This design was run with a modified .lib file in place of the original IHP SG13G2 PDK's. Gate delays, capacitances and power were changed (see the excerpt below), so these are not the results of the original IHP SG13G2. The PDK's .lef, .gds and wire RC files are unchanged.

**src/rtl/bcd_down_timer_pkg.sv**
```systemverilog
// Shared constants, FSM encoding and digit-modulus helper for the BCD down timer.
package bcd_down_timer_pkg;

    localparam int BCD_W     = 4;
    localparam int MOD_UNITS = 10;
    localparam int MOD_TENS  = 6;

    typedef enum logic [1:0] {
        ST_IDLE    = 2'd0,
        ST_RUN     = 2'd1,
        ST_EXPIRED = 2'd2
    } state_e;

    // Odd-index digits are the tens of seconds/minutes when mm:ss mode is on.
    function automatic int digit_mod(input int idx, input bit minsec);
        return (minsec && idx[0]) ? MOD_TENS : MOD_UNITS;
    endfunction

endpackage

```
**src/rtl/bcd_down_timer_digit.sv**
```systemverilog
// One BCD digit register: sanitising load, borrow-chained decrement with wrap to MOD-1.
module bcd_digit_down
    import bcd_down_timer_pkg::*;
#(
    parameter int MOD = 10
) (
    input  logic             clock_i,
    input  logic             clearn_i,
    input  logic             load_i,
    input  logic [BCD_W-1:0] data_i,
    input  logic             dec_i,
    input  logic             borrow_i,
    output logic             borrow_o,
    output logic             is_zero_o,
    output logic [BCD_W-1:0] san_o,
    output logic [BCD_W-1:0] digit_o
);

    localparam logic [BCD_W-1:0] MAX_DIGIT = BCD_W'(MOD - 1);

    logic [BCD_W-1:0] digit_q;
    logic [BCD_W-1:0] digit_d;

    assign san_o     = (data_i > MAX_DIGIT) ? '0 : data_i;
    assign is_zero_o = (digit_q == '0);
    assign borrow_o  = borrow_i & is_zero_o;
    assign digit_o   = digit_q;

    always_comb begin
        digit_d = digit_q;
        if (load_i) begin
            digit_d = san_o;
        end else if (dec_i && borrow_i) begin
            digit_d = is_zero_o ? MAX_DIGIT : digit_q - BCD_W'(1);
        end
    end

    always_ff @(posedge clock_i) begin
        if (!clearn_i) begin
            digit_q <= '0;
        end else begin
            digit_q <= digit_d;
        end
    end

endmodule

```
**src/rtl/bcd_down_timer.sv**
```systemverilog
// Multi-digit BCD down timer: run/pause/expire FSM, reload shadow, one-cycle tc on expiry.
module bcd_down_timer
    import bcd_down_timer_pkg::*;
#(
    parameter int NUM_DIGITS  = 4,
    parameter bit MINSEC      = 1'b1,
    parameter bit AUTO_RELOAD = 1'b0
) (
    input  logic                        clock_i,
    input  logic                        clearn_i,
    input  logic [BCD_W*NUM_DIGITS-1:0] data_i,
    input  logic                        loadn_i,
    input  logic                        start_i,
    input  logic                        stop_i,
    input  logic                        tick_i,
    output logic [BCD_W*NUM_DIGITS-1:0] digits_o,
    output logic                        zero_o,
    output logic                        tc_o,
    output logic                        running_o
);

    localparam int VW = BCD_W * NUM_DIGITS;

    state_e          state_q, state_d;
    logic            tc_q, tc_d;
    logic [VW-1:0]   shadow_q, shadow_d;
    logic [VW-1:0]   san;
    logic [VW-1:0]   ld_dat;
    logic            ld_en;
    logic            dec_en;
    logic            is_one;
    logic [NUM_DIGITS:0]   borrow;
    logic [NUM_DIGITS-1:0] is_zero;

    // Outside an external load the only load source is the reload shadow.
    assign ld_dat    = loadn_i ? shadow_q : data_i;
    assign borrow[0] = 1'b1;

    for (genvar g = 0; g < NUM_DIGITS; g++) begin : gen_digit
        bcd_digit_down #(
            .MOD(digit_mod(g, MINSEC))
        ) u_digit (
            .clock_i  (clock_i),
            .clearn_i (clearn_i),
            .load_i   (ld_en),
            .data_i   (ld_dat[BCD_W*g +: BCD_W]),
            .dec_i    (dec_en),
            .borrow_i (borrow[g]),
            .borrow_o (borrow[g+1]),
            .is_zero_o(is_zero[g]),
            .san_o    (san[BCD_W*g +: BCD_W]),
            .digit_o  (digits_o[BCD_W*g +: BCD_W])
        );
    end

    // A borrow escaping the top digit means every digit is zero.
    assign zero_o    = borrow[NUM_DIGITS];
    assign is_one    = (digits_o[BCD_W-1:0] == BCD_W'(1)) &&
                       (&(is_zero | (NUM_DIGITS)'(1)));
    assign tc_o      = tc_q;
    assign running_o = (state_q == ST_RUN);

    always_comb begin
        state_d  = state_q;
        tc_d     = 1'b0;
        shadow_d = shadow_q;
        ld_en    = 1'b0;
        dec_en   = 1'b0;
        if (!loadn_i) begin
            ld_en    = 1'b1;
            shadow_d = san;
            state_d  = ST_IDLE;
        end else if (stop_i) begin
            state_d = ST_IDLE;
        end else begin
            case (state_q)
                ST_IDLE: begin
                    if (start_i && !zero_o) begin
                        state_d = ST_RUN;
                    end
                end
                ST_RUN: begin
                    if (tick_i) begin
                        if (zero_o) begin
                            if (AUTO_RELOAD && (shadow_q != '0)) begin
                                ld_en = 1'b1;
                            end else begin
                                state_d = ST_IDLE;
                            end
                        end else begin
                            dec_en = 1'b1;
                            if (is_one) begin
                                tc_d = 1'b1;
                                if (!AUTO_RELOAD) begin
                                    state_d = ST_EXPIRED;
                                end
                            end
                        end
                    end
                end
                ST_EXPIRED: begin
                    state_d = ST_EXPIRED;
                end
                default: begin
                    state_d = ST_IDLE;
                end
            endcase
        end
    end

    always_ff @(posedge clock_i) begin
        if (!clearn_i) begin
            state_q  <= ST_IDLE;
            tc_q     <= 1'b0;
            shadow_q <= '0;
        end else begin
            state_q  <= state_d;
            tc_q     <= tc_d;
            shadow_q <= shadow_d;
        end
    end

endmodule

```
**config.mk**
```make
export PLATFORM = ihp-sg13g2
export DESIGN_NAME = bcd_down_timer
export DESIGN_NICKNAME = d
export VERILOG_FILES = /design/src/rtl/bcd_down_timer_pkg.sv /design/src/rtl/bcd_down_timer_digit.sv /design/src/rtl/bcd_down_timer.sv
export SDC_FILE = /design/constraint.sdc
export NUM_CORES = 1
export LEC_CHECK = 0
export BUFFER_PORTS_ARGS = -buffer_cell sg13g2_buf_4
export CORE_UTILIZATION = 50
export DETAILED_ROUTE_END_ITERATION = 6
export LIB_FILES = /design/modified/sg13g2_stdcell_typ_1p20V_25C.lib
export PLACE_DENSITY_LB_ADDON = 0.25
export SLEW_MARGIN = 10
export SYNTH_ARGS = -nofsm -noshare
export SYNTH_HDL_FRONTEND = slang
export SYNTH_SLANG_ARGS = --single-unit
```
**constraint.sdc**
```tcl
create_clock -name clock_i -period 1.1 [get_ports clock_i]
set_input_delay 0.165 -clock clock_i [delete_from_list [all_inputs] [get_ports clock_i]]
set_output_delay 0.165 -clock clock_i [all_outputs]
set_load 0.05 [all_outputs]
```
**ihp-sg13g2_excerpts/config.mk**
```make
# Excerpt of ihp-sg13g2/config.mk
# The design's config.mk overrides what is set with ?=.
export DONT_USE_CELLS += \
sg13g2_lgcp_1 \
sg13g2_sighold \
sg13g2_slgcp_1 \
sg13g2_dfrbp_2
export IO_PLACER_V ?= Metal2
export IO_PLACER_H ?= Metal3
export CORE_MARGIN ?= 17.5
export PLACE_DENSITY ?= 0.65
export MIN_ROUTING_LAYER    ?= Metal2
export MAX_ROUTING_LAYER    ?= Metal5
```
**ihp-sg13g2_excerpts/tech.lef**
```lef
# Excerpt of ihp-sg13g2/lef/sg13g2_tech.lef
LAYER Metal1
  TYPE ROUTING ;
  DIRECTION HORIZONTAL ;
  PITCH 0.42 ;
  WIDTH 0.16 ;
END Metal1
LAYER Metal2
  TYPE ROUTING ;
  DIRECTION VERTICAL ;
  PITCH 0.48 ;
  WIDTH 0.20 ;
END Metal2
LAYER Metal3
  TYPE ROUTING ;
  DIRECTION HORIZONTAL ;
  PITCH 0.42 ;
  WIDTH 0.20 ;
END Metal3
LAYER Metal4
  TYPE ROUTING ;
  DIRECTION VERTICAL ;
  PITCH 0.48 ;
  WIDTH 0.20 ;
END Metal4
LAYER Metal5
  TYPE ROUTING ;
  DIRECTION HORIZONTAL ;
  PITCH 0.42 ;
  WIDTH 0.20 ;
END Metal5
# Excerpt of ihp-sg13g2/lef/sg13g2_stdcell.lef
SITE CoreSite
  CLASS CORE ;
  SIZE 0.48 BY 3.78 ;
END CoreSite
```
**ihp-sg13g2_excerpts/setRC.tcl**
```tcl
# Excerpt of ihp-sg13g2/setRC.tcl
# Resistance in kohm and capacitance in pF, per um of wire. Final timing uses extracted values instead.
set_layer_rc -layer Metal2 -resistance 2.53519E-03 -capacitance 1.69121E-04
set_layer_rc -layer Metal3 -resistance 1.54329E-03 -capacitance 1.82832E-04
set_layer_rc -layer Metal4 -resistance 6.31424E-04 -capacitance 1.66454E-04
set_layer_rc -layer Metal5 -resistance 6.84051E-04 -capacitance 8.57431E-05
set_wire_rc -signal -resistance 2.07259E-03 -capacitance 1.73072E-04
set_wire_rc -clock -resistance 2.48603E-03 -capacitance 1.44812E-04
```
**ihp-sg13g2_excerpts/modified/cells.lib**
```liberty
/* Modified .lib (not the original IHP SG13G2 values) */
/* An excerpt, not the whole library; the values are the modified ones that the flow read. Cells:
   for some kinds of gate, the type with the most instances after synthesis of run 1. It also covers
   part of the worst setup path after layout of run 1. Delay tables are given for some arcs of that
   path, cut to the rows and columns near its slews and loads. Further tables are examples, with
   their first few index points only. Other cells, attributes and tables are omitted. */
/* /design/modified/sg13g2_stdcell_typ_1p20V_25C.lib (modified) */
library (sg13g2_stdcell_typ_1p20V_25C) {
  delay_model : table_lookup;
  capacitive_load_unit (1,pf);
  leakage_power_unit : "1pW";
  time_unit : "1ns";
  voltage_unit : "1V";
  input_threshold_pct_fall : 50;
  input_threshold_pct_rise : 50;
  nom_voltage : 1.2;
  output_threshold_pct_fall : 50;
  output_threshold_pct_rise : 50;
  slew_lower_threshold_pct_fall : 20;
  slew_lower_threshold_pct_rise : 20;
  slew_upper_threshold_pct_fall : 80;
  slew_upper_threshold_pct_rise : 80;
  power_lut_template (POWER_7x7ds1) {
    variable_1 : input_transition_time;
    variable_2 : total_output_net_capacitance;
  }
  lu_table_template (TIMING_DELAY_7x7ds1) {
    variable_1 : input_net_transition;
    variable_2 : total_output_net_capacitance;
  }
  power_lut_template (passive_POWER_7x1ds1) {
    variable_1 : input_transition_time;
  }
  cell (sg13g2_a21oi_1) {
    area : 9.072;
    cell_leakage_power : 141.951;
    pin (Y) {
      direction : "output";
      function : "!((A1*A2)+B1)";
      timing () {
        related_pin : "A1";
        timing_sense : negative_unate;
        timing_type : combinational;
        cell_rise (TIMING_DELAY_7x7ds1) {
          index_1 ("0.0186, 0.0966");
          index_2 ("0.001, 0.0234, 0.039");
          values ( \
            "0.0436265, 0.166194, 0.249924", \
            "0.0675625, 0.196381, 0.280506" \
          );
        }
      }
    }
    pin (A1) {
      direction : "input";
      capacitance : 0.00262211;
    }
    pin (A2) {
      direction : "input";
      capacitance : 0.00265306;
    }
    pin (B1) {
      direction : "input";
      capacitance : 0.00250411;
    }
  }
  cell (sg13g2_and2_1) {
    area : 9.072;
    cell_leakage_power : 152.747;
    pin (X) {
      direction : "output";
      function : "(A*B)";
      timing () {
        related_pin : "A";
        timing_sense : positive_unate;
        timing_type : combinational;
        cell_rise (TIMING_DELAY_7x7ds1) {
          index_1 ("0.0186, 0.0966, 0.174");
          index_2 ("0.001, 0.0234, 0.039");
          values ( \
            "0.0351377, 0.0715935, 0.0947561", \
            "0.0521982, 0.0891699, 0.112292", \
            "0.0633938, 0.100803, 0.124045" \
          );
        }
      }
    }
    pin (A) {
      direction : "input";
      capacitance : 0.00239001;
    }
    pin (B) {
      direction : "input";
      capacitance : 0.00238395;
    }
  }
  cell (sg13g2_buf_1) {
    area : 7.2576;
    cell_leakage_power : 93.7694;
    pin (X) {
      direction : "output";
      function : "A";
      timing () {
        related_pin : "A";
        timing_sense : positive_unate;
        timing_type : combinational;
        cell_fall (TIMING_DELAY_7x7ds1) {
          index_1 ("0.0186, 0.0966, 0.174");
          index_2 ("0.001, 0.0234");
          values ( \
            "0.0347809, 0.0712081", \
            "0.0564177, 0.0938098", \
            "0.0695779, 0.107886" \
          );
        }
      }
    }
    pin (A) {
      direction : "input";
      capacitance : 0.00162964;
    }
  }
  cell (sg13g2_dfrbpq_1) {
    area : 48.9888;
    cell_leakage_power : 730.038;
    pin (Q) {
      direction : "output";
      function : "IQ";
      timing () {
        related_pin : "CLK";
        timing_sense : non_unate;
        timing_type : rising_edge;
        cell_fall (TIMING_DELAY_7x7ds1) {
          index_1 ("0.0186, 0.0966");
          index_2 ("0.0234, 0.039");
          values ( \
            "0.184024, 0.214483", \
            "0.217231, 0.247811" \
          );
        }
      }
    }
    pin (CLK) {
      direction : "input";
      capacitance : 0.00202187;
      internal_power () {
        rise_power (passive_POWER_7x1ds1) {
          index_1 ("0.0186, 0.0966, 0.174");
          values ( \
            "0.0108259, 0.0104473, 0.0104732" \
          );
        }
      }
    }
    pin (D) {
      direction : "input";
      capacitance : 0.00103632;
    }
    pin (RESET_B) {
      direction : "input";
      capacitance : 0.00371326;
    }
    ff (IQ,IQN) {
      clear : "RESET_B'";
      clocked_on : "CLK";
      next_state : "D";
    }
  }
  cell (sg13g2_inv_1) {
    area : 5.4432;
    cell_leakage_power : 96.3949;
    pin (Y) {
      direction : "output";
      function : "!(A)";
      timing () {
        related_pin : "A";
        timing_sense : negative_unate;
        timing_type : combinational;
        cell_rise (TIMING_DELAY_7x7ds1) {
          index_1 ("0.0186, 0.0966, 0.174");
          index_2 ("0.001, 0.0234, 0.039");
          values ( \
            "0.0185082, 0.0764072, 0.115323", \
            "0.0358501, 0.114641, 0.155108", \
            "0.0445134, 0.144927, 0.190113" \
          );
        }
      }
    }
    pin (A) {
      direction : "input";
      capacitance : 0.00272408;
    }
  }
  cell (sg13g2_mux2_1) {
    area : 18.144;
    cell_leakage_power : 330.094;
    pin (X) {
      direction : "output";
      function : "(!S*A0)+(S*A1)";
      timing () {
        related_pin : "A0";
        timing_sense : positive_unate;
        timing_type : combinational;
        cell_rise (TIMING_DELAY_7x7ds1) {
          index_1 ("0.0186, 0.0966, 0.174");
          index_2 ("0.001, 0.0234, 0.039");
          values ( \
            "0.0730967, 0.138437, 0.179507", \
            "0.105955, 0.171603, 0.212762", \
            "0.128315, 0.194789, 0.236081" \
          );
        }
      }
    }
    pin (A0) {
      direction : "input";
      capacitance : 0.00247469;
    }
    pin (A1) {
      direction : "input";
      capacitance : 0.0025673;
    }
    pin (S) {
      direction : "input";
      capacitance : 0.00449478;
    }
  }
  cell (sg13g2_nand2_1) {
    area : 7.2576;
    cell_leakage_power : 65.8089;
    pin (Y) {
      direction : "output";
      function : "!(A*B)";
    }
    pin (A) {
      direction : "input";
      capacitance : 0.00259734;
    }
    pin (B) {
      direction : "input";
      capacitance : 0.00268031;
    }
  }
  cell (sg13g2_nand3_1) {
    area : 9.072;
    pin (Y) {
      direction : "output";
      function : "!(A*B*C)";
      timing () {
        related_pin : "B";
        timing_sense : negative_unate;
        timing_type : combinational;
        cell_fall (TIMING_DELAY_7x7ds1) {
          index_1 ("0.0966, 0.174");
          index_2 ("0.001, 0.0234");
          values ( \
            "0.0753359, 0.211912", \
            "0.0916151, 0.24188" \
          );
        }
      }
    }
    pin (A) {
      direction : "input";
      capacitance : 0.00259179;
    }
    pin (B) {
      direction : "input";
      capacitance : 0.00270854;
    }
    pin (C) {
      direction : "input";
      capacitance : 0.00268125;
    }
  }
  cell (sg13g2_nor2_1) {
    area : 7.2576;
    cell_leakage_power : 78.7773;
    pin (Y) {
      direction : "output";
      function : "!(A+B)";
      internal_power () {
        related_pin : "B";
        rise_power (POWER_7x7ds1) {
          index_1 ("0.0186, 0.0966");
          index_2 ("0.001, 0.0234, 0.039");
          values ( \
            "0.00182498, 0.00216632, 0.00216837", \
            "0.00175682, 0.00195938, 0.0019884" \
          );
        }
      }
    }
    pin (A) {
      direction : "input";
      capacitance : 0.00206766;
    }
    pin (B) {
      direction : "input";
      capacitance : 0.00198496;
    }
  }
  cell (sg13g2_nor4_2) {
    area : 21.7728;
    pin (Y) {
      direction : "output";
      function : "!(A+B+C+D)";
      timing () {
        related_pin : "A";
        timing_sense : negative_unate;
        timing_type : combinational;
        cell_rise (TIMING_DELAY_7x7ds1) {
          index_1 ("0.0186, 0.0966, 0.174");
          index_2 ("0.001, 0.0468");
          values ( \
            "0.0745067, 0.258696", \
            "0.0915622, 0.27612", \
            "0.10272, 0.289208" \
          );
        }
      }
    }
    pin (A) {
      direction : "input";
      capacitance : 0.00391604;
    }
    pin (B) {
      direction : "input";
      capacitance : 0.00388767;
    }
    pin (C) {
      direction : "input";
      capacitance : 0.003857;
    }
    pin (D) {
      direction : "input";
      capacitance : 0.0037631;
    }
  }
  cell (sg13g2_o21ai_1) {
    area : 9.072;
    cell_leakage_power : 94.98;
    pin (Y) {
      direction : "output";
      function : "!((A1+A2)*B1)";
      timing () {
        related_pin : "A2";
        timing_sense : negative_unate;
        timing_type : combinational;
        cell_rise (TIMING_DELAY_7x7ds1) {
          index_1 ("0.0186, 0.0966, 0.174");
          index_2 ("0.001, 0.0234");
          values ( \
            "0.0497112, 0.183909", \
            "0.0747128, 0.214193", \
            "0.0922607, 0.243776" \
          );
        }
      }
      internal_power () {
        related_pin : "B1";
        rise_power (POWER_7x7ds1) {
          index_1 ("0.0186, 0.0966");
          index_2 ("0.001, 0.0234");
          values ( \
            "0.000932116, 0.00121478", \
            "0.000847703, 0.00108487" \
          );
        }
      }
    }
    pin (A1) {
      direction : "input";
      capacitance : 0.00259609;
    }
    pin (A2) {
      direction : "input";
      capacitance : 0.00257226;
    }
    pin (B1) {
      direction : "input";
      capacitance : 0.00247142;
    }
  }
  cell (sg13g2_or2_1) {
    area : 9.072;
    cell_leakage_power : 108.001;
    pin (X) {
      direction : "output";
      function : "(A+B)";
      timing () {
        related_pin : "A";
        timing_sense : positive_unate;
        timing_type : combinational;
        cell_rise (TIMING_DELAY_7x7ds1) {
          index_1 ("0.0186, 0.0966, 0.174");
          index_2 ("0.001, 0.0234, 0.039");
          values ( \
            "0.037202, 0.0807451, 0.109411", \
            "0.0617301, 0.105618, 0.134319", \
            "0.077548, 0.12201, 0.150684" \
          );
        }
      }
    }
    pin (A) {
      direction : "input";
      capacitance : 0.00167875;
    }
    pin (B) {
      direction : "input";
      capacitance : 0.00156204;
    }
  }
  cell (sg13g2_tiehi) {
    area : 7.2576;
    cell_leakage_power : 42.3883;
    pin (L_HI) {
      direction : "output";
      function : "1";
    }
  }
  cell (sg13g2_xor2_1) {
    area : 14.5152;
    cell_leakage_power : 164.487;
    pin (X) {
      direction : "output";
      function : "(A^B)";
      timing () {
        related_pin : "A";
        timing_sense : non_unate;
        timing_type : combinational;
        cell_rise (TIMING_DELAY_7x7ds1) {
          index_1 ("0.0186, 0.0966");
          index_2 ("0.001, 0.0234, 0.039");
          values ( \
            "0.0411083, 0.133467, 0.196723", \
            "0.0611377, 0.156637, 0.220099" \
          );
        }
      }
    }
    pin (A) {
      direction : "input";
      capacitance : 0.00436641;
    }
    pin (B) {
      direction : "input";
      capacitance : 0.00390306;
    }
  }
}
```
Results with the modified .lib:
* Use of the excerpt's cells after synthesis of run 1 *
cells by type
  cell              count  area (µm²)
  dfrbpq_1          19     930.8
  nor2_1            19     137.9
  o21ai_1           14     127.0
  a21oi_1           11     99.8
  nand2_1           10     72.6
  inv_1             10     54.4
  nand3_1           6      54.4
  buf_1             6      43.5
  xor2_1            4      58.1
  and2_1            4      36.3
  nor4_2            3      65.3
  mux2_1            3      54.4
  or2_1             3      27.2
  tiehi             1      7.3
  other types (13)  51     564.2
  all cells         164    2,333.2

* Slew, load and delay along the final worst setup path of run 1 *
Extracted parasitics: loads include the wires, and delays are computed at the effective capacitance, not at the whole load.

start of the path
  path kind = reg-to-reg
  clock arrival at the launching flip-flop = 0.1156 ns

arcs
  cell      arc       edges         input wire delay (ns)  input transition (ns)  load (pF)  arc delay (ns)  output arrival (ns)
  dfrbpq_1  CLK -> Q  rise -> fall  0.0000                 0.0396                 0.0277     0.2011          0.3167
  nor4_2    A -> Y    fall -> rise  0.0005                 0.0797                 0.0251     0.1847          0.5019
  nand4_1   A -> Y    rise -> fall  0.0004                 0.1750                 0.0044     0.1254          0.6276
  buf_1     A -> X    fall -> fall  0.0000                 0.1010                 0.0104     0.0728          0.7005
  buf_1     A -> X    fall -> fall  0.0002                 0.0282                 0.0143     0.0590          0.7597
  o21ai_1   A2 -> Y   fall -> rise  0.0002                 0.0348                 0.0140     0.1337          0.8936
  nand3_1   B -> Y    rise -> fall  0.0001                 0.1428                 0.0034     0.1009          0.9946
  o21ai_1   B1 -> Y   fall -> rise  0.0000                 0.0656                 0.0033     0.0424          1.0370

at the end point
  arrival time = 1.0370 ns
  required time = 1.1009 ns
  slack = 0.0639 ns

Results with the modified .lib:
==> results of run 1 <==
## worst paths after layout
kind / start / end / slack, ns / cells after the start
max: gen_digit[1].u_digit.digit_o[0]$_SDFFE_PN0P_ / gen_digit[2].u_digit.digit_o[2]$_SDFFE_PN0P_ / 0.06 / 7
min: stop_i / state_q[0]$_SDFFE_PP0P_ / 0.16 / 2
max reg2reg: gen_digit[1].u_digit.digit_o[0]$_SDFFE_PN0P_ / gen_digit[2].u_digit.digit_o[2]$_SDFFE_PN0P_ / 0.06 / 7
min reg2reg: state_q[1]$_SDFFE_PP0P_ / state_q[0]$_SDFFE_PP0P_ / 0.23 / 1
## synthesized netlist by cell type (all sizes together)
library cell,count,area [um^2]
dfrbpq,19,931
nand2b,3,27.2
nor2b,4,36.3
buf,7,67.1
nor2,19,138
a221oi,2,29.0
and2,4,36.3
nand3,6,54.4
o21ai,14,127
nor4,11,152
nor3,12,109
mux2,3,54.4
nand2,10,72.6
xor2,4,58.1
or2,3,27.2
a22oi,3,32.5
and3,1,12.7
or3,2,25.4
nand4,8,87.1
and4,3,43.5
a21o,1,12.7
a21oi,11,99.8
nand3b,3,38.1
tiehi,1,7.26
inv,10,54.4
## area by class of cell
class                      instances  area [um^2]  share of cell area
clock buffer                       6         54.4              0.0176
inverter                          10         54.4              0.0176
tie                               19          138              0.0445
sequential                        19          931               0.301
multi-input combinational        127         1270               0.411
timing repair buffer              49          646               0.209
## registers in the layout, summed over array words and instances, names as in the netlist
name and cells:
gen_digit.u_digit.digit_o 16, state_q 2, tc_o 1
## stage by stage
step	setup TNS [ns]	instances	hold WS [ns]	total power [mW]
2_1_floorplan	0	182	0.211	1.13
4_1_cts	0	229	0.152	1.43
3_3_place_gp	0	223	0.222	1.22
3_5_place_dp	0	223	0.231	1.23
5_1_grt	-0.0122	230	0.149	1.49
6_report	0	230	0.157	1.42
## kinds of logic after synthesis
logic type	count (synthesis)	synth area share
compound gates	31	0.129
xor+xnor	4	0.0249
buf+inv	17	0.0521
flops	19	0.399
mux	3	0.0233
other cells	1	0.00311
simple gates	89	0.369
## power by group
group          switching, mW  internal, mW  total, mW
sequential            0.0236         0.948      0.972
clock                  0.131        0.0691      0.200
combinational          0.162        0.0912      0.253
total                  0.316          1.11       1.42
## layer usage
metal	routed length, um	part of all wire
Metal5	0	0
Metal2	2800	0.52
Metal4	239	0.045
Metal3	2320	0.43
==> reports/results.tsv, run 1 <==
metric	value	unit
drive_gt1_frac	0.213	
slowest_stage	dfrbpq_1	
cts_root_buf	buf_2	
wl_per_cell	23.3	um
layout_commonest_cell	buf_4	
finalCriticalPeriod	1.04	ns
dieArea	0.0107	mm^2
cellLeakagePower	80.7	nW
ys_seq_area_frac	0.399	
syn_area	0.00233	mm^2
hp-class	input port to flop	
overflow	0	
final.period_utilization	0.942	
max_freq	0.965	GHz
busiest_layer	Metal2	
synth-seq-cells	19	
hold_violations	0	
worst_slack	0.0639	ns
drt_iter0_drc	63	
htreeDepth	2	
stdcell_area	0.00310	mm^2
cp.arrival	1.04	ns
drt-pass1-iter-count	4	
diodes	0	
endpoint_kind	flop	
clock_skew	0.0106	ns
final_util	0.712	
startpoint_type	flop	
die_w	103	um
path_clk_slew	0.04	ns
gp_congestion	0.511	
use_metal3	0.112	
drt-vias-per-instance	6.06	
fp-row-count	17	
pre_cts_ws	0.0910	ns
route.detailed.drc	0	
grt_pass1_wl	8.59	mm
clock_sinks	19	
postRouteAntennaNets	0	
crit_chain	nor4_2, nand4_1, buf_1, buf_1, o21ai_1, nand3_1, o21ai_1	
grt_use_total	0.0719	
cts.repair.resized	0	
syn_inst	164	
slew_headroom	0.920	
cp_num_buf_inv	2	
layout_common_cells	buf_4 (40), nor2_1 (19), dfrbpq_1 (19), tiehi (19), o21ai_1 (14)	
dp_hpwl	4.35	mm
max_stage_delay	0.20	ns
drv_fanout	0	
cp_top_family	simple AND/OR/NAND/NOR gates	
syn2layout_area_growth	32.7	%
antenna_found_initial	0	
crit_type	flop to flop	
worstPathRequired	1.10	ns
cts_tree	done	
vias	1394	
grt_use_metal4	0.00137	
drt-total-wl	5.37	mm
finalMaxSlewViolations	0	
worst_slew_pin_slew	0.201	ns
dpl_cell_area	0.00304	mm^2
core	0.00435	mm^2
maxCapViolations	0	
clk_latency	0.12	ns
cts_buffers	5	
finalSetupViolCount	0	
fillCellCount	222	
cts.path.max_buffers	2	
yosysWarnings	1	
crit_path_max_fanout	6	
use_metal2	0.183	
synth_cell_type_count	27	
syn_avg_cell_area	14.2	um^2
postCtsSetupBuffers	0	
vdd_drop_max	0.00272	V
fp.dieH	103	um
status	complete, no violations	
start_util	0.537	
tap_cells	0	
holdBufCountCts	0	
grt_pass1_vias	1436	
grt_start_max_net_pins	9	
top_level_ports	41	
final_nets	253	
numPortBuffers	40	
p_per_area	460	mW/mm^2
No activity file was read; power rests on OpenSTA's default activity.
==> run 2: changes to the inputs <==
- CORE_ASPECT_RATIO: default -> 2
- CORE_UTILIZATION: 50 -> 30
- CTS_CLUSTER_DIAMETER: default -> 100
Results with the modified .lib:
==> reports/results.tsv, run 2 (synthesis gave the netlist of run 1 again) <==
metric	value	unit
crit_type	flop to flop	
start_util	0.312	
stdcell_count	235	
slew_headroom	0.917	
cellLeakagePower	215	nW
worst_slack	0.115	ns
die_w	97.4	um
fp.dieH	160	um
grt_use_total	0.0556	
tns	0	ns
grt_pass1_wl	9.11	mm
wl_per_cell	25.2	um
crit_chain	nor4_2, buf_1, and4_1, nand3b_1, mux2_1, o21ai_1	
final.period_utilization	0.896	
p_per_area	469	mW/mm^2
cts_buffers	5	
grt_pass1_vias	1314	
drt-pass1-iter-count	4	
hp-class	input port to flop	
fillCellCount	513	
core	0.00749	mm^2
dp_cells	229	
startpoint_type	flop	
hold_violations	0	
grt_start_max_net_pins	9	
vdd_drop_max	0.00223	V
endpoint_kind	flop	
crit_path_max_fanout	6	
path_clk_slew	0.02	ns
rsz0062_at_grt	no	
worstPathRequired	1.10	ns
numPortBuffers	40	
clock_sinks	19	
max_stage_delay	0.20	ns
clock_skew	0.00142	ns
route.detailed.drc	0	
finalCriticalPeriod	0.985	ns
postRouteAntennaNets	0	
holdBufCountCts	0	
clk_latency	0.11	ns
drv_fanout	0	
htreeDepth	2	
syn2layout_area_growth	35.5	%
tap_cells	0	
cts.path.max_buffers	2	
final_nets	258	
pre_cts_ws	0.133	ns
cts_root_buf	buf_4	
dp_hpwl	4.90	mm
largest_reg_flops	16	
stdcell_area	0.00316	mm^2
fp-row-count	32	
max_freq	1.02	GHz
cp.arrival	0.98	ns
status	complete, no violations	
dieArea	0.0156	mm^2
worst_slew_pin_slew	0.207	ns
cts_tree	done	
finalSetupViolCount	0	
postCtsSetupBuffers	0	
drive_gt1_frac	0.209	
layout_commonest_cell	buf_4	
diodes	0	
final_util	0.422	
overflow	0	
drt_iter0_drc	135	
layout_common_cells	buf_4 (45), nor2_1 (19), dfrbpq_1 (19), tiehi (19)	
finalMaxSlewViolations	0	
top_level_ports	41	
slowest_stage	dfrbpq_1	
drt-vias-per-instance	5.80	
antenna_found_initial	0	
vias	1363	
maxCapViolations	0	
gp_congestion	0.483	
total_power	1.48	mW
dpl_cell_area	0.00308	mm^2
cts.repair.resized	0	
hold_ws	0.152	ns
drt-total-wl	5.92	mm
[run 2: changes by cell type in the layout (fill, tap and decap cells not counted), sizes merged]
| cell | before | now |
|---|---|---|
| buf | 55 | 60 |
[run 2: path summary, 6_finish.rpt]
kind / slack [ns] / cells past startpoint / from / endpoint
setup / recovery: 0.11 / 6 / gen_digit[1].u_digit.digit_o[0]$_SDFFE_PN0P_ / gen_digit[3].u_digit.digit_o[0]$_SDFFE_PN0P_
hold / removal: 0.15 / 2 / stop_i / state_q[0]$_SDFFE_PP0P_
setup reg to reg: 0.11 / 6 / gen_digit[1].u_digit.digit_o[0]$_SDFFE_PN0P_ / gen_digit[3].u_digit.digit_o[0]$_SDFFE_PN0P_
hold reg to reg: 0.23 / 2 / gen_digit[1].u_digit.digit_o[3]$_SDFFE_PN0P_ / gen_digit[1].u_digit.digit_o[3]$_SDFFE_PN0P_
[run 2: report_power, final]
part           internal (mW)  switching, mW
clock network          0.118          0.133
registers              0.951         0.0197
logic                 0.0945          0.168
total                   1.16          0.321
[run 2: routing by layer]
metal	global-route usage	wire, um	up-vias
Metal2	0.171	3650	588
Metal5	0	0	-
Metal3	0.0640	1970	40
Metal1	-	-	735
Metal4	0	299	0
[run 2: area by class of cell]
class | count | area [um^2] | area share
Tie cell | 19 | 138 | 0.0436
Clock buffer | 6 | 81.6 | 0.0258
Sequential cell | 19 | 931 | 0.294
Multi-Input combinational cell | 127 | 1270 | 0.403
Timing Repair Buffer | 54 | 682 | 0.216
Inverter | 10 | 54.4 | 0.0172
[run 2: critical path, delay by kind of cell (launching register included)]
| kind | cells | cell delay [ns] |
|---|---|---|
| AO/OA/AOI/OAI | 1 | 0.08 |
| buffers and inverters | 1 | 0.09 |
| flip-flops | 1 | 0.20 |
| multiplexers | 1 | 0.14 |
| AND/OR/NAND/NOR | 3 | 0.36 |
==> run 3: changes to the inputs <==
- BUFFER_PORTS_ARGS: -buffer_cell sg13g2_buf_4 -> -buffer_cell sg13g2_buf_2
Results with the modified .lib:
==> reports/results.tsv, run 3 (synthesis gave the netlist of run 1 again) <==
metric	value	unit
clock_sinks	19	
gp_congestion	0.491	
tap_cells	0	
htreeDepth	2	
grt_pass1_vias	1341	
final.period_utilization	0.881	
clock_skew	0.00304	ns
final_nets	265	
wl_per_cell	24.3	um
fillCellCount	505	
drt-total-wl	5.89	mm
die_w	97.4	um
crit_type	flop to flop	
hp-class	input port to flop	
grt_use_total	0.0559	
stdcell_area	0.00300	mm^2
finalCriticalPeriod	0.969	ns
grt_pass1_wl	9.09	mm
numPortBuffers	40	
cts.path.max_buffers	2	
drive_gt1_frac	0.211	
layout_commonest_cell	buf_2	
drt_iter0_drc	95	
slew_headroom	0.919	
syn2layout_area_growth	28.5	%
finalMaxSlewViolations	0	
worst_slew_pin_slew	0.202	ns
cts_tree	done	
crit_chain	nor4_2, buf_1, and4_1, nand3b_1, buf_2, buf_1, a221oi_1	
cp_common_cell	buf_1	
start_util	0.312	
max_freq	1.03	GHz
drv_fanout	0	
finalSetupViolCount	0	
top_level_ports	41	
grt_start_max_net_pins	9	
worstPathRequired	1.10	ns
diodes	0	
overflow	0	
cp_num_buf_inv	3	
cts_buffers	5	
worst_slack	0.131	ns
cellLeakagePower	221	nW
multi_input_area	0.00127	mm^2
drt-pass1-iter-count	4	
rsz0062_at_grt	no	
p_per_area	493	mW/mm^2
largest_reg_flops	16	
max_stage_delay	0.20	ns
cp.arrival	0.96	ns
pre_cts_ws	0.0673	ns
maxCapViolations	0	
hold_ws	0.141	ns
dieArea	0.0156	mm^2
r2r_setup_slack	0.13	ns
drt-vias-per-instance	5.67	
route.detailed.drc	0	
layout_common_cells	buf_2 (43), nor2_1 (19), dfrbpq_1 (19), tiehi (19), buf_1 (19)	
tns	0	ns
path_clk_slew	0.03	ns
status	complete, no violations	
startpoint_type	flop	
dpl_cell_area	0.00288	mm^2
core	0.00749	mm^2
fp.dieH	160	um
dp_hpwl	4.81	mm
crit_path_max_fanout	7	
vdd_drop_max	0.00314	V
holdBufCountCts	0	
regArea	931	um^2
cts_root_buf	buf_4	
endpoint_kind	flop	
hold_violations	0	
vias	1371	
postRouteAntennaNets	0	
slowest_stage	dfrbpq_1	
fp-row-count	32	
clk_latency	0.12	ns
cp_top_family	simple AND/OR/NAND/NOR gates	
antenna_found_initial	0	
run 3: worst paths after layout:
check	from	to	depth (start not counted)
max reg2reg	gen_digit[0].u_digit.digit_o[1]$_SDFFE_PN0P_	gen_digit[3].u_digit.digit_o[2]$_SDFFE_PN0P_	7
max	gen_digit[0].u_digit.digit_o[1]$_SDFFE_PN0P_	gen_digit[3].u_digit.digit_o[2]$_SDFFE_PN0P_	7
min	stop_i	state_q[0]$_SDFFE_PP0P_	2
min reg2reg	state_q[1]$_SDFFE_PP0P_	state_q[0]$_SDFFE_PP0P_	1
run 3: where the power goes:
| group | internal [mW] | total, mW | switching (mW) |
|---|---|---|---|
| sequential | 0.951 | 0.968 | 0.0172 |
| combinational | 0.0784 | 0.250 | 0.171 |
| clock | 0.118 | 0.259 | 0.141 |
run 3: metrics by stage:
| step | cells | total power, mW | utilization |
|---|---|---|---|
| 2_1_floorplan | 182 | 1.13 | - |
| 3_3_place_gp | 232 | 1.22 | 0.385 |
| 3_5_place_dp | 232 | 1.22 | 0.385 |
| 4_1_cts | 238 | 1.49 | 0.396 |
| 5_1_grt | 242 | 1.55 | 0.400 |
| 6_report | 242 | 1.48 | 0.400 |
run 3: per-layer routing:
metal   wire length [um]  vias up  track usage
Metal5                 0        -            0
Metal1                 -      747            -
Metal4               209        0            0
Metal2              3750      595        0.171
Metal3              1940       29       0.0655
run 3: what timing repair did:
item | CTS | global route
setup buffers | 0 | 4
resized for setup | 0 | 0
setup endpoints to repair | 0 | 3
run 3: layout make-up:
type | instances | area share
multi-input cells | 127 | 0.425
repair buffers | 61 | 0.173
inverters | 10 | 0.0182
tie cells | 19 | 0.0460
flip-flops and latches | 19 | 0.311
clock buffers | 6 | 0.0272
